File: src/rtl/count_seq_if.sv
// Command/status bundle between a host sequencer and count_seq_ctrl.
interface count_seq_if #(
  parameter int WIDTH = 8
);
  logic             cmd_valid;
  logic             cmd_ready;
  logic [1:0]       cmd_op;
  logic [WIDTH-1:0] cmd_data;
  logic             cmd_mode;
  logic [WIDTH-1:0] qout;
  logic             tc_pulse;
  logic             busy;
  logic             done;

  modport master (
    output cmd_valid, cmd_op, cmd_data, cmd_mode,
    input  cmd_ready, qout, tc_pulse, busy, done
  );

  modport slave (
    input  cmd_valid, cmd_op, cmd_data, cmd_mode,
    output cmd_ready, qout, tc_pulse, busy, done
  );
endinterface

File: src/rtl/count_seq_ctrl.sv
// Command-driven up-counter sequencer (load/start/pause/stop, one-shot or periodic).
// Optional tick prescaler enabled by defining COUNT_SEQ_PRESCALE_EN.
//
// state   | meaning
// S_IDLE  | stopped, count cleared, waiting for START
// S_RUN   | counting one step per tick toward limit
// S_PAUSE | count frozen, START resumes, STOP returns to idle
// S_DONE  | one-shot reached limit, count held at limit
module count_seq_ctrl #(
  parameter int WIDTH    = 8,
  parameter int PRESCALE = 4
) (
  input  logic        clk,
  input  logic        reset,
  count_seq_if.slave  bus
);

  typedef enum logic [1:0] {
    S_IDLE  = 2'd0,
    S_RUN   = 2'd1,
    S_PAUSE = 2'd2,
    S_DONE  = 2'd3
  } state_t;

  localparam logic [1:0] OP_NOP   = 2'b00;
  localparam logic [1:0] OP_START = 2'b01;
  localparam logic [1:0] OP_STOP  = 2'b10;
  localparam logic [1:0] OP_LOAD  = 2'b11;

  if (PRESCALE < 1 || PRESCALE > 255) begin : g_bad_prescale
    $error("count_seq_ctrl: PRESCALE must be in 1..255");
  end

  state_t           r_state, w_state_nxt;
  logic [WIDTH-1:0] r_qout, w_qout_nxt;
  logic [WIDTH-1:0] r_limit, w_limit_nxt;
  logic             r_mode, w_mode_nxt;
  logic             r_tc, w_tc_nxt;
  logic             r_cmd_ready;
  logic             w_accept;
  logic             w_cmd_act;
  logic             w_tick;
  logic             w_pre_tc;
  logic             w_pre_clr;

  assign w_accept  = bus.cmd_valid && r_cmd_ready;
  // An accepted NOP leaves the tick alone; any real command steals it.
  assign w_cmd_act = w_accept && (bus.cmd_op != OP_NOP);
  assign w_tick    = (r_state == S_RUN) && !w_cmd_act && w_pre_tc;

`ifdef COUNT_SEQ_PRESCALE_EN
  localparam logic [7:0] PRE_LOAD = 8'(PRESCALE - 1);

  logic [7:0] r_pre_cnt;

  assign w_pre_tc = (r_pre_cnt == 8'd0);

  // Down-counter reloads on terminal count; frozen outside RUN so PAUSE keeps phase.
  always_ff @(posedge clk) begin
    if (reset || w_pre_clr) begin
      r_pre_cnt <= PRE_LOAD;
    end else if (r_state == S_RUN) begin
      if (r_pre_cnt == 8'd0) r_pre_cnt <= PRE_LOAD;
      else                   r_pre_cnt <= r_pre_cnt - 8'd1;
    end
  end
`else
  assign w_pre_tc = 1'b1;
`endif

  always_comb begin
    w_state_nxt = r_state;
    w_qout_nxt  = r_qout;
    w_limit_nxt = r_limit;
    w_mode_nxt  = r_mode;
    w_tc_nxt    = 1'b0;
    w_pre_clr   = 1'b0;

    if (w_accept) begin
      case (bus.cmd_op)
        OP_START: begin
          if (r_state == S_IDLE || r_state == S_DONE) begin
            w_qout_nxt  = '0;
            w_mode_nxt  = bus.cmd_mode;
            w_state_nxt = S_RUN;
            w_pre_clr   = 1'b1;
          end else if (r_state == S_PAUSE) begin
            w_state_nxt = S_RUN;
          end
        end
        OP_STOP: begin
          if (r_state == S_RUN) begin
            w_state_nxt = S_PAUSE;
          end else if (r_state == S_PAUSE) begin
            w_state_nxt = S_IDLE;
            w_qout_nxt  = '0;
          end
        end
        OP_LOAD: begin
          w_limit_nxt = bus.cmd_data;
          if (r_state != S_RUN) w_qout_nxt = '0;
          if (r_state == S_DONE) w_state_nxt = S_IDLE;
        end
        default: ;
      endcase
    end

    if (w_tick) begin
      if (r_qout == r_limit) begin
        w_tc_nxt = 1'b1;
        if (r_mode) w_qout_nxt  = '0;
        else        w_state_nxt = S_DONE;
      end else begin
        // Wraps modulo 2^WIDTH when a RUN-time LOAD dropped limit below qout.
        w_qout_nxt = r_qout + WIDTH'(1);
      end
    end
  end

  always_ff @(posedge clk) begin
    if (reset) begin
      r_state     <= S_IDLE;
      r_qout      <= '0;
      r_limit     <= '1;
      r_mode      <= 1'b0;
      r_tc        <= 1'b0;
      r_cmd_ready <= 1'b1;
    end else begin
      r_state     <= w_state_nxt;
      r_qout      <= w_qout_nxt;
      r_limit     <= w_limit_nxt;
      r_mode      <= w_mode_nxt;
      r_tc        <= w_tc_nxt;
      r_cmd_ready <= !w_accept;
    end
  end

  assign bus.cmd_ready = r_cmd_ready;
  assign bus.qout      = r_qout;
  assign bus.tc_pulse  = r_tc;
  assign bus.busy      = (r_state == S_RUN) || (r_state == S_PAUSE);
  assign bus.done      = (r_state == S_DONE);

endmodule

File: src/flat_wrapper.sv
// flat-port wrapper written by rule: the top's interface ports become plain ports
module count_seq_ctrl_flat 
#(
  parameter int WIDTH    = 8,
  parameter int PRESCALE = 4
)
  (clk, reset, bus_cmd_valid, bus_cmd_op, bus_cmd_data, bus_cmd_mode, bus_cmd_ready, bus_qout, bus_tc_pulse, bus_busy, bus_done);
  count_seq_if #(.WIDTH(WIDTH)) bus_i ();
  input  logic clk;
  input  logic reset;
  input wire logic [$bits(bus_i.cmd_valid)-1:0] bus_cmd_valid;
  input wire logic [$bits(bus_i.cmd_op)-1:0] bus_cmd_op;
  input wire logic [$bits(bus_i.cmd_data)-1:0] bus_cmd_data;
  input wire logic [$bits(bus_i.cmd_mode)-1:0] bus_cmd_mode;
  output wire logic [$bits(bus_i.cmd_ready)-1:0] bus_cmd_ready;
  output wire logic [$bits(bus_i.qout)-1:0] bus_qout;
  output wire logic [$bits(bus_i.tc_pulse)-1:0] bus_tc_pulse;
  output wire logic [$bits(bus_i.busy)-1:0] bus_busy;
  output wire logic [$bits(bus_i.done)-1:0] bus_done;
  assign bus_i.cmd_valid = bus_cmd_valid;
  assign bus_i.cmd_op = bus_cmd_op;
  assign bus_i.cmd_data = bus_cmd_data;
  assign bus_i.cmd_mode = bus_cmd_mode;
  assign bus_cmd_ready = bus_i.cmd_ready;
  assign bus_qout = bus_i.qout;
  assign bus_tc_pulse = bus_i.tc_pulse;
  assign bus_busy = bus_i.busy;
  assign bus_done = bus_i.done;
  count_seq_ctrl #(.WIDTH(WIDTH), .PRESCALE(PRESCALE)) u_core (.clk(clk), .reset(reset), .bus(bus_i));
endmodule
File: config.mk
export PLATFORM = asap7
export DESIGN_NAME = count_seq_ctrl_flat
export DESIGN_NICKNAME = d
export VERILOG_FILES = /design/src/rtl/count_seq_if.sv /design/src/rtl/count_seq_ctrl.sv /design/src/flat_wrapper.sv
export SDC_FILE = /design/constraint.sdc
export NUM_CORES = 1
export LEC_CHECK = 0
export BUFFER_PORTS_ARGS = -buffer_cell BUFx2_ASAP7_75t_R
export CORE_UTILIZATION = 45
export CORNER = BC
export DETAILED_ROUTE_END_ITERATION = 12
export PLACE_DENSITY = 0.68
export RECOVER_POWER = 50
export SKIP_CTS_REPAIR_TIMING = 1
export SKIP_LAST_GASP = 1
export SYNTH_ARGS = -nofsm -noshare
export SYNTH_HDL_FRONTEND = slang
export SYNTH_SLANG_ARGS = --single-unit
File: constraint.sdc
# times in ps, capacitances in fF
create_clock -name clk -period 470 [get_ports clk]
set_input_delay 23.5 -clock clk [delete_from_list [all_inputs] [get_ports clk]]
set_output_delay 23.5 -clock clk [all_outputs]
set_load 5 [all_outputs]
==> results of run 1 <==
## state kept, by name (all words and copies together) (netlist names)
name / count
u_core.bus.cmd_ready: 1
u_core.bus.qout: 8
u_core.bus.tc_pulse: 1
u_core.r_limit: 8
u_core.r_mode: 1
u_core.r_state: 2
## synth_stat cells (all sizes together)
master and n:
DFFHQN 21, AND5 3, AND4 5, OA21 3, AO211 1, AND2 3, XOR2 2, INV 17
AO221 4, NOR2 7, OR2 3, OR4 4, AOI211 1, OA211 5, BUF 7, OR3 11
AOI21 1, NAND2 13, AO21 11, OA22 1, AO32 2, AND3 7, XNOR2 8
## path summary, 6_finish.rpt
path	endpoint	slack (ps)	cells past startpoint
worst max-delay path	u_core.bus.qout[5]	271	5
worst min-delay path	u_core.r_mode	6	2
worst max register to register	u_core.bus.qout[5]	271	5
worst min register to register	u_core.r_limit[0]	50	2
## per-stage QoR
step / area (um2) / setup WS, ps
after floorplan: 18.0 / 276
after global placement: 20.4 / 274
after detailed placement: 20.4 / 272
after CTS: 20.8 / 274
after global routing: 20.8 / 267
final: 20.8 / 271
## per-layer routing
metal	global-route usage (%)	vias to the layer above
M1	-	529
M2	13.8	674
M3	11.8	56
M4	2.26	14
M5	2.05	0
M6	0	0
M7	0	-
## layout make-up
class	count	area, um2	share of cell area [%]
well taps	46	1.34	6.44
clock buffers	4	0.452	2.17
multi-input cells	95	10.3	49.5
repair buffers	25	1.82	8.75
flip-flops and latches	21	6.12	29.4
inverters	17	0.773	3.71
## power groups by stage
stage	logic [mW]	clock network (mW)	registers (mW)
final	0.0197	0.0452	0.0718
after CTS	0.0198	0.0457	0.0718
after global routing	0.0207	0.0476	0.0720
after floorplan	0.0176	0	0.0735
after detailed placement	0.0198	0	0.0745
after global placement	0.0196	0	0.0744
## kinds of logic after synthesis
logic type | synth area share, %
buf+inv | 8.36
simple gates | 29.6
flops | 34.1
xor+xnor | 9.09
compound gates | 18.8
## worst max-delay path, cell delays in order, from the launching register on
cell and delay, ps:
DFFHQNx1 56, XNOR2x2 26, AND4x1 30, AND3x4 24, OA211x2 28, AO221x2 26
==> metrics.md, run 1 <==
| Metric | Value |
|---|---|
| Hold Startpoint | `bus_cmd_mode` |
| Fin crit share | `42.3%` |
| Antenna cell count | `0` |
| Die Span Y | `8.32 um` |
| Worst-path maximum fanout | `8` |
| Post-synthesis sequential area ratio | `34.1%` |
| Clock network power share | `33.0%` |
| Worst-path clk slew | `28 ps` |
| Area leader, netlist | `DFFHQNx1` |
| CP Capture Type | `flip-flop` |
| RSZ-0062 raised after global routing | `false` |
| Synthesized area per cell | `0.128 um2` |
| All-layer global routing usage | `6.13%` |
| CP Class | `flip-flop to flip-flop` |
| Top layer in use | `M5` |
| CTS root buf | `BUFx2` |
| TritonCTS Buffers | `3` |
| Initial Util | `46.2%` |
| Final Hold Fails | `0` |
| H-tree depth | `1` |
| M3 WL | `147 um` |
| Cell Pwr Density | `6560 nW/um2` |
| Switching share of total power | `25.4%` |
| Outcome | `complete, no violations` |
| First-pass GRT wire length | `548 um` |
| Ratio of cells with drive above 1 in the final layout | `37.7%` |
| Clock tree buffer depth | `2` |
| Die W | `8.32 um` |
| Comb power frac | `14.4%` |
| Syn. warnings | `1` |
| Final HPWL DP | `251 um` |
| DR WL/cell | `1.51 um` |
| Crit path DAT | `227 ps` |
| # IOs | `26` |
| VDD IR max | `0.00192 V` |
| Largest net degree at the start of global routing | `14` |
| Hold slack | `6.49 ps` |
| Sw Pwr | `0.0347 mW` |
| Fin cells | `208` |
| Final Core Density | `53.6%` |
| Post-Syn Area | `18.0 um2` |
| Pint | `0.102 mW` |
| Drt drc | `0` |
| Critical Path Start | `u_core.bus.qout[0]` |
| Routed Antenna Nets | `0` |
| Fmax achieved | `5.03 GHz` |
| M2 Wirelength | `131 um` |
| Relative slew slack | `79.5%` |
| Core ar. | `38.9 um2` |
| Worst r2r src | `u_core.bus.qout[0]` |
| Final min period | `199 ps` |
| Worst-Margin Slew | `65.5 ps` |
| Final Power | `0.137 mW` |
| Most common cell after layout, fill and taps aside | `BUFx2` |
| RePlAce Congestion | `0.489` |
| Die area | `69.2 um2` |
| TritonCTS clock tree | `built` |
| DRT iter0 DRCs | `17` |
| Slew Viols, Final | `0` |
| Seq pwr share | `52.5%` |
| Via/cell ratio | `6.12` |
| Final setup viols | `0` |
| Post-route setup TNS | `0 ps` |
| Startpoint class of the critical path | `flip-flop` |
| Top cells by area, synth | `DFFHQNx1 (34%), NAND2x1 (5.8%), AO21x1 (5.4%)` |
| Routed wl M4 | `24 um` |
| Routed vias | `1273` |
| Clock sink total | `21` |
| Cell count after synthesis | `140` |
| Vias in the first global route | `1292` |
| Yosys reg bits | `21` |
| Worst-Skew Late Latency | `36 ps` |
| Nets | `177` |
| Worst EP required | `498 ps` |
| Share of the synthesized area in the top cell type | `34.1%` |
| Commonest cells after routing, fill and taps aside | `BUFx2 (28), DFFHQNx1 (21), INVx1 (15), NAND2x1 (12)` |
| # rows | `23` |
| Total Wirelength | `314 um` |
| Placed Cells | `204` |
| Fin Clk Skew | `3.21 ps` |
| Post-Syn Nets | `154` |
| Max-cap violations | `0` |
| First-pass iteration count of the detailed router | `2` |
| Synth cell types | `30` |
| Congestion Overflow GR | `0` |
| Number of I/O port buffers | `25` |
| Pleak | `12.9 nW` |
| Hold Crit Class | `primary input to flip-flop` |
| Synthesis-to-finish area growth | `16.0%` |
| # fillers | `227` |
Power figures use the tool's default switching activity.
==> inputs of run 2 (changes only) <==
- PLACE_DENSITY: 0.68 -> 0.71
- clock period: 470 -> 180 ps (I/O delays scaled with it)
==> run 2 against run 1 <==
Against the previous run:
- the flow now finishes with violations (negative setup slack)
- final cell count up 14%
- hold slack worse by 4.6 ps
- die area unchanged
- cell area up 14%
- sequential cell count unchanged
- combinational power rose to 3.3 times the previous value
==> metrics.md, run 2 (synthesis gave the netlist of run 1 again) <==
| Metric | Value |
|---|---|
| Outcome | `finished with violations` |
| Violated checks | `negative setup slack` |
| RSZ-0062 raised after global routing | `true` |
| Final HPWL DP | `282 um (+12%)` |
| Seq pwr share | `50.6% (-1.9 points)` |
| Worst EP required | `208 ps (-290 ps)` |
| First-pass GRT wire length | `604 um (+10%)` |
| CTS root buf | `BUFx2` |
| All-layer global routing usage | `6.81% (+0.67 points)` |
| CP Capture Type | `flip-flop` |
| Ratio of cells with drive above 1 in the final layout | `50.5% (+13 points)` |
| Placed instance area | `22.4 um2 (+9.9%)` |
| Fin Clk Skew | `2.59 ps (-0.617 ps)` |
| VDD IR max | `0.00536 V (+180%)` |
| Hold Crit Class | `primary input to flip-flop` |
| Via/cell ratio | `6.09 (-0.52%)` |
| Routed vias | `1449 (+14%)` |
| Comb power frac | `17.5% (+3.1 points)` |
| Relative slew slack | `80.6% (+1.1 points)` |
| Synthesis-to-finish area growth | `32.4%` |
| Congestion Overflow GR | `0 (unchanged)` |
| Initial Util | `46.2% (unchanged)` |
| Core ar. | `38.9 um2 (unchanged)` |
| Pleak | `16.7 nW (+30%)` |
| TritonCTS Buffers | `3 (unchanged)` |
| Clock tree buffer depth | `2 (unchanged)` |
| Routed Antenna Nets | `0 (unchanged)` |
| Post-route cell area | `23.8 um2 (+14%)` |
| Die W | `8.32 um (unchanged)` |
| Fin crit share | `106% (+64 points)` |
| Cell Pwr Density | `15400 nW/um2 (+140%)` |
| Slew Viols, Final | `0 (unchanged)` |
| TritonCTS clock tree | `built` |
| Total Wirelength | `368 um (+17%)` |
| # IOs | `26 (unchanged)` |
| Final setup viols | `8 (+8)` |
| Largest net degree at the start of global routing | `13 (-1)` |
| Drt drc | `0 (unchanged)` |
| Switching share of total power | `25.3% (-0.11 points)` |
| DRT iter0 DRCs | `19 (+2)` |
| Clock network power share | `31.9% (-1.1 points)` |
| Worst-path maximum fanout | `8 (unchanged)` |
| Fmax achieved | `5.23 GHz (+4.1%)` |
| Die area | `69.2 um2 (unchanged)` |
| Die Span Y | `8.32 um (unchanged)` |
| RePlAce Congestion | `0.500 (+2.3%)` |
| H-tree depth | `1 (unchanged)` |
| Sw Pwr | `0.0928 mW (+170%)` |
| Final Hold Fails | `0 (unchanged)` |
| Max-cap violations | `0 (unchanged)` |
| CP Class | `flip-flop to flip-flop` |
| DR WL/cell | `1.55 um (+2.4%)` |
| Worst-Margin Slew | `62.0 ps (-3.48 ps)` |
| Clock sink total | `21 (unchanged)` |
| Antenna cell count | `0 (unchanged)` |
| Number of I/O port buffers | `25 (unchanged)` |
| # rows | `23 (unchanged)` |
| Startpoint class of the critical path | `flip-flop` |
| Commonest cells after routing, fill and taps aside | `BUFx2 (30), BUFx3 (26), DFFHQNx1 (18), INVx1 (15)` |
| Nets | `207 (+17%)` |
| Crit path DAT | `219 ps (-8 ps)` |
| First-pass iteration count of the detailed router | `3 (+1)` |
| Worst-Skew Late Latency | `35 ps (about the same)` |
| Pint | `0.274 mW (+170%)` |
| Final WS setup | `-11.1 ps (-282 ps)` |
| Final min period | `191 ps (-7.85 ps)` |
| Place WS | `-15.5 ps (-288 ps)` |
| # fillers | `210 (-7.5%)` |
| Most common cell after layout, fill and taps aside | `BUFx2` |
| Vias in the first global route | `1393 (+7.8%)` |
| Worst-path clk slew | `28 ps (about the same)` |
| Final Core Density | `61.1% (+7.6 points)` |
run 2: worst max-delay path: stages (launching register included):
cell and delay [ps]:
DFFHQNx2 53, XNOR2x1 18, AND4x2 33, AND3x4 22, OA211x2 28, AO221x2 28
run 2: final timing paths:
kind / from / end / slack [ps] / cells after the start
worst max register to register: u_core.bus.qout[2] / u_core.bus.qout[5] / -11 / 5
worst max-delay path: u_core.bus.qout[2] / u_core.bus.qout[5] / -11 / 5
worst min register to register: u_core.bus.qout[3] / u_core.bus.qout[3] / 58 / 2
worst min-delay path: bus_cmd_data[6] / u_core.r_limit[6] / 2 / 3
run 2: power groups by stage:
stage          clock network (mW)  logic, mW  registers (mW)
2_1_floorplan                   0     0.0458           0.192
3_3_place_gp                    0     0.0615           0.193
3_5_place_dp                    0     0.0623           0.193
4_1_cts                     0.118     0.0626           0.186
5_1_grt                     0.123     0.0666           0.186
6_report                    0.117     0.0642           0.186
run 2: metal layers:
| layer | wire length, um | GRT usage, % | vias to the layer above |
|---|---|---|---|
| M1 | - | - | 590 |
| M2 | 138 | 14.0 | 770 |
| M3 | 186 | 14.5 | 74 |
| M4 | 31 | 2.44 | 15 |
| M5 | 12 | 2.05 | 0 |
| M6 | 0 | 0 | 0 |
| M7 | 0 | 0 | - |
run 2: area by class of cell:
type                    count  area [um2]  share of cell area (%)
flip-flops and latches     21        6.17                    25.9
multi-input cells          95        10.5                    44.2
inverters                  17       0.773                    3.25
clock buffers               4       0.452                    1.90
well taps                  46        1.34                    5.64
repair buffers             55        4.53                    19.1
run 2: through the flow:
step / setup TNS, ps / std cells / power [mW] / hold WS, ps
floorplan: -76.6 / 140 / 0.238 / 18.4
global placement: -71.5 / 227 / 0.254 / 31.5
detailed placement: -97.9 / 227 / 0.255 / 31.8
CTS: -82.9 / 231 / 0.367 / -8.48
global route: -66.4 / 238 / 0.376 / 0.362
finish: -43.8 / 238 / 0.367 / 1.88
==> inputs of run 3 (changes only) <==
- CTS_BUF_LIST: default -> BUFx16f_ASAP7_75t_R
==> run 3 against run 2 <==
Against the previous run:
- clock skew is 0.69 ps lower
- sequential share of layout area is 0.22 points higher
- sequential cell count stayed put
- combinational power is 2% lower
- routed wire length stayed put
- die area stayed put
- non-clock buffer count is 5 lower
- hold slack worse by 0.95 ps
- highest routed layer unchanged
- critical path depth stayed put
- the run still ends with negative setup slack unresolved
==> metrics.md, run 3 (synthesis gave the netlist of run 1 again) <==
| Metric | Value |
|---|---|
| Outcome | `finished with violations` |
| Violated checks | `negative setup slack` |
| RSZ-0062 raised after global routing | `true` |
| Ratio of cells with drive above 1 in the final layout | `48.1% (-2.4 points)` |
| Number of I/O port buffers | `25 (unchanged)` |
| Vias in the first global route | `1411 (+1.3%)` |
| Synthesis-to-finish area growth | `31.2%` |
| Final min period | `190 ps (-1.53 ps)` |
| Worst-Skew Late Latency | `29 ps (-6 ps)` |
| All-layer global routing usage | `7.08% (+0.27 points)` |
| Final setup viols | `7 (-1)` |
| Max-cap violations | `0 (unchanged)` |
| Top Family by Delay on Critical Path | `compound AO/OA/AOI/OAI gates` |
| Cell Pwr Density | `20300 nW/um2 (+31%)` |
| First-pass GRT wire length | `613 um (+1.5%)` |
| Fin Clk Skew | `1.91 ps (-0.688 ps)` |
| Worst EP required | `199 ps (-9 ps)` |
| Final Core Density | `60.6% (-0.52 points)` |
| Placed Cells | `227 (unchanged)` |
| Die W | `8.32 um (unchanged)` |
| Die area | `69.2 um2 (unchanged)` |
| First-pass iteration count of the detailed router | `2 (-1)` |
| Clock tree buffer depth | `2 (unchanged)` |
| Final WS setup | `-9.59 ps (+1.53 ps)` |
| Worst-path maximum fanout | `8 (unchanged)` |
| Pleak | `16.4 nW (-2.2%)` |
| Core ar. | `38.9 um2 (unchanged)` |
| Crit path DAT | `209 ps (-10 ps)` |
| Final HPWL DP | `282 um (unchanged)` |
| Drt drc | `0 (unchanged)` |
| RePlAce Congestion | `0.500 (unchanged)` |
| DR WL/cell | `1.58 um (+2.1%)` |
| CTS root buf | `BUFx16f` |
| Commonest cells after routing, fill and taps aside | `BUFx2 (30), BUFx3 (20), DFFHQNx1 (18), INVx1 (15), NAND2x1 (12)` |
| Worst-path clk slew | `9 ps (-19 ps)` |
| H-tree depth | `1 (unchanged)` |
| Total Wirelength | `368 um (unchanged)` |
| Congestion Overflow GR | `0 (unchanged)` |
| Fin cells | `233 (-2.1%)` |
| # IOs | `26 (unchanged)` |
| VDD IR max | `0.00757 V (+41%)` |
| Most common cell after layout, fill and taps aside | `BUFx2` |
| Startpoint class of the critical path | `flip-flop` |
| Hold slack | `0.937 ps (-0.946 ps)` |
| Place WS | `-15.5 ps (unchanged)` |
| CP Class | `flip-flop to flip-flop` |
| Slew Viols, Final | `0 (unchanged)` |
| Fin crit share | `105% (-0.85 points)` |
| CP Buf/Inv Count | `0 (unchanged)` |
| DRT iter0 DRCs | `39 (+20)` |
| Final Hold Fails | `0 (unchanged)` |
| Hold Crit Class | `primary input to flip-flop` |
| Relative slew slack | `81.6% (+0.97 points)` |
| Routed vias | `1432 (-1.2%)` |
| TritonCTS clock tree | `built` |
| Slowest CP cell | `DFFHQNx2` |
| Crit-path cells | `XNOR2x2, AND4x2, AND3x4, OA211x2, AO221x2` |
| Worst-Margin Slew | `58.9 ps (-3.10 ps)` |
| Fmax achieved | `5.27 GHz (+0.81%)` |
| Initial Util | `46.2% (unchanged)` |
| # fillers | `220 (+4.8%)` |
| # rows | `23 (unchanged)` |
| Critical path's largest stage delay | `48 ps (-5 ps)` |
| Antenna cell count | `0 (unchanged)` |
| Routed Antenna Nets | `0 (unchanged)` |
| Die Span Y | `8.32 um (unchanged)` |
| Nets | `202 (-2.4%)` |
| Clock sink total | `21 (unchanged)` |
| Largest net degree at the start of global routing | `13 (unchanged)` |
| TritonCTS Buffers | `3 (unchanged)` |
| Via/cell ratio | `6.15 (+0.95%)` |
| CP Capture Type | `flip-flop` |
-- run 3: stage by stage --
step	setup TNS (ps)	total power [mW]	cell area [um2]
detailed placement	-97.9	0.255	22.4
global placement	-71.5	0.254	22.4
floorplan	-76.6	0.238	18.0
finish	-43.2	0.478	23.6
CTS	-69.9	0.478	23.4
global route	-55.0	0.486	23.6
-- run 3: path summary, 6_finish.rpt --
kind	start	end	slack (ps)	depth (start not counted)
worst max register to register	u_core.bus.qout[5]	u_core.bus.qout[1]	-10	5
worst max-delay path	u_core.bus.qout[5]	u_core.bus.qout[1]	-10	5
worst min register to register	u_core.bus.qout[3]	u_core.bus.qout[3]	58	2
worst min-delay path	bus_cmd_mode	u_core.r_mode	0.9	2
-- run 3: worst register-to-register path, stage by stage, from the launching register on --
cell,delay (ps)
DFFHQNx2,48
XNOR2x2,24
AND4x2,30
AND3x4,23
OA211x2,28
AO221x2,28
-- run 3: where the power goes --
group	leakage (nW)	total, mW	internal [mW]	switching [mW]
clock	1.01	0.227	0.154	0.0725
sequential	3.26	0.188	0.183	0.00472
combinational	12.1	0.0631	0.0322	0.0308
-- run 3: routing by layer --
layer  GRT usage [%]  routed length (um)  up-vias
M3              14.7                 180       70
M6                 0                   0        0
M1                 -                   -      581
M5              3.20                  16        0
M4              2.93                  31       17
M7                 0                   0        -
M2              13.7                 140      764
-- run 3: cell type report --
cell class | count | area [um2] | share of cell area [%]
Multi-Input combinational cell | 95 | 10.3 | 43.8
Clock inverter | 1 | 0.0583 | 0.247
Sequential cell | 21 | 6.17 | 26.2
Clock buffer | 3 | 0.962 | 4.08
Tap cell | 46 | 1.34 | 5.69
Timing Repair Buffer | 50 | 3.94 | 16.7
Inverter | 17 | 0.773 | 3.28
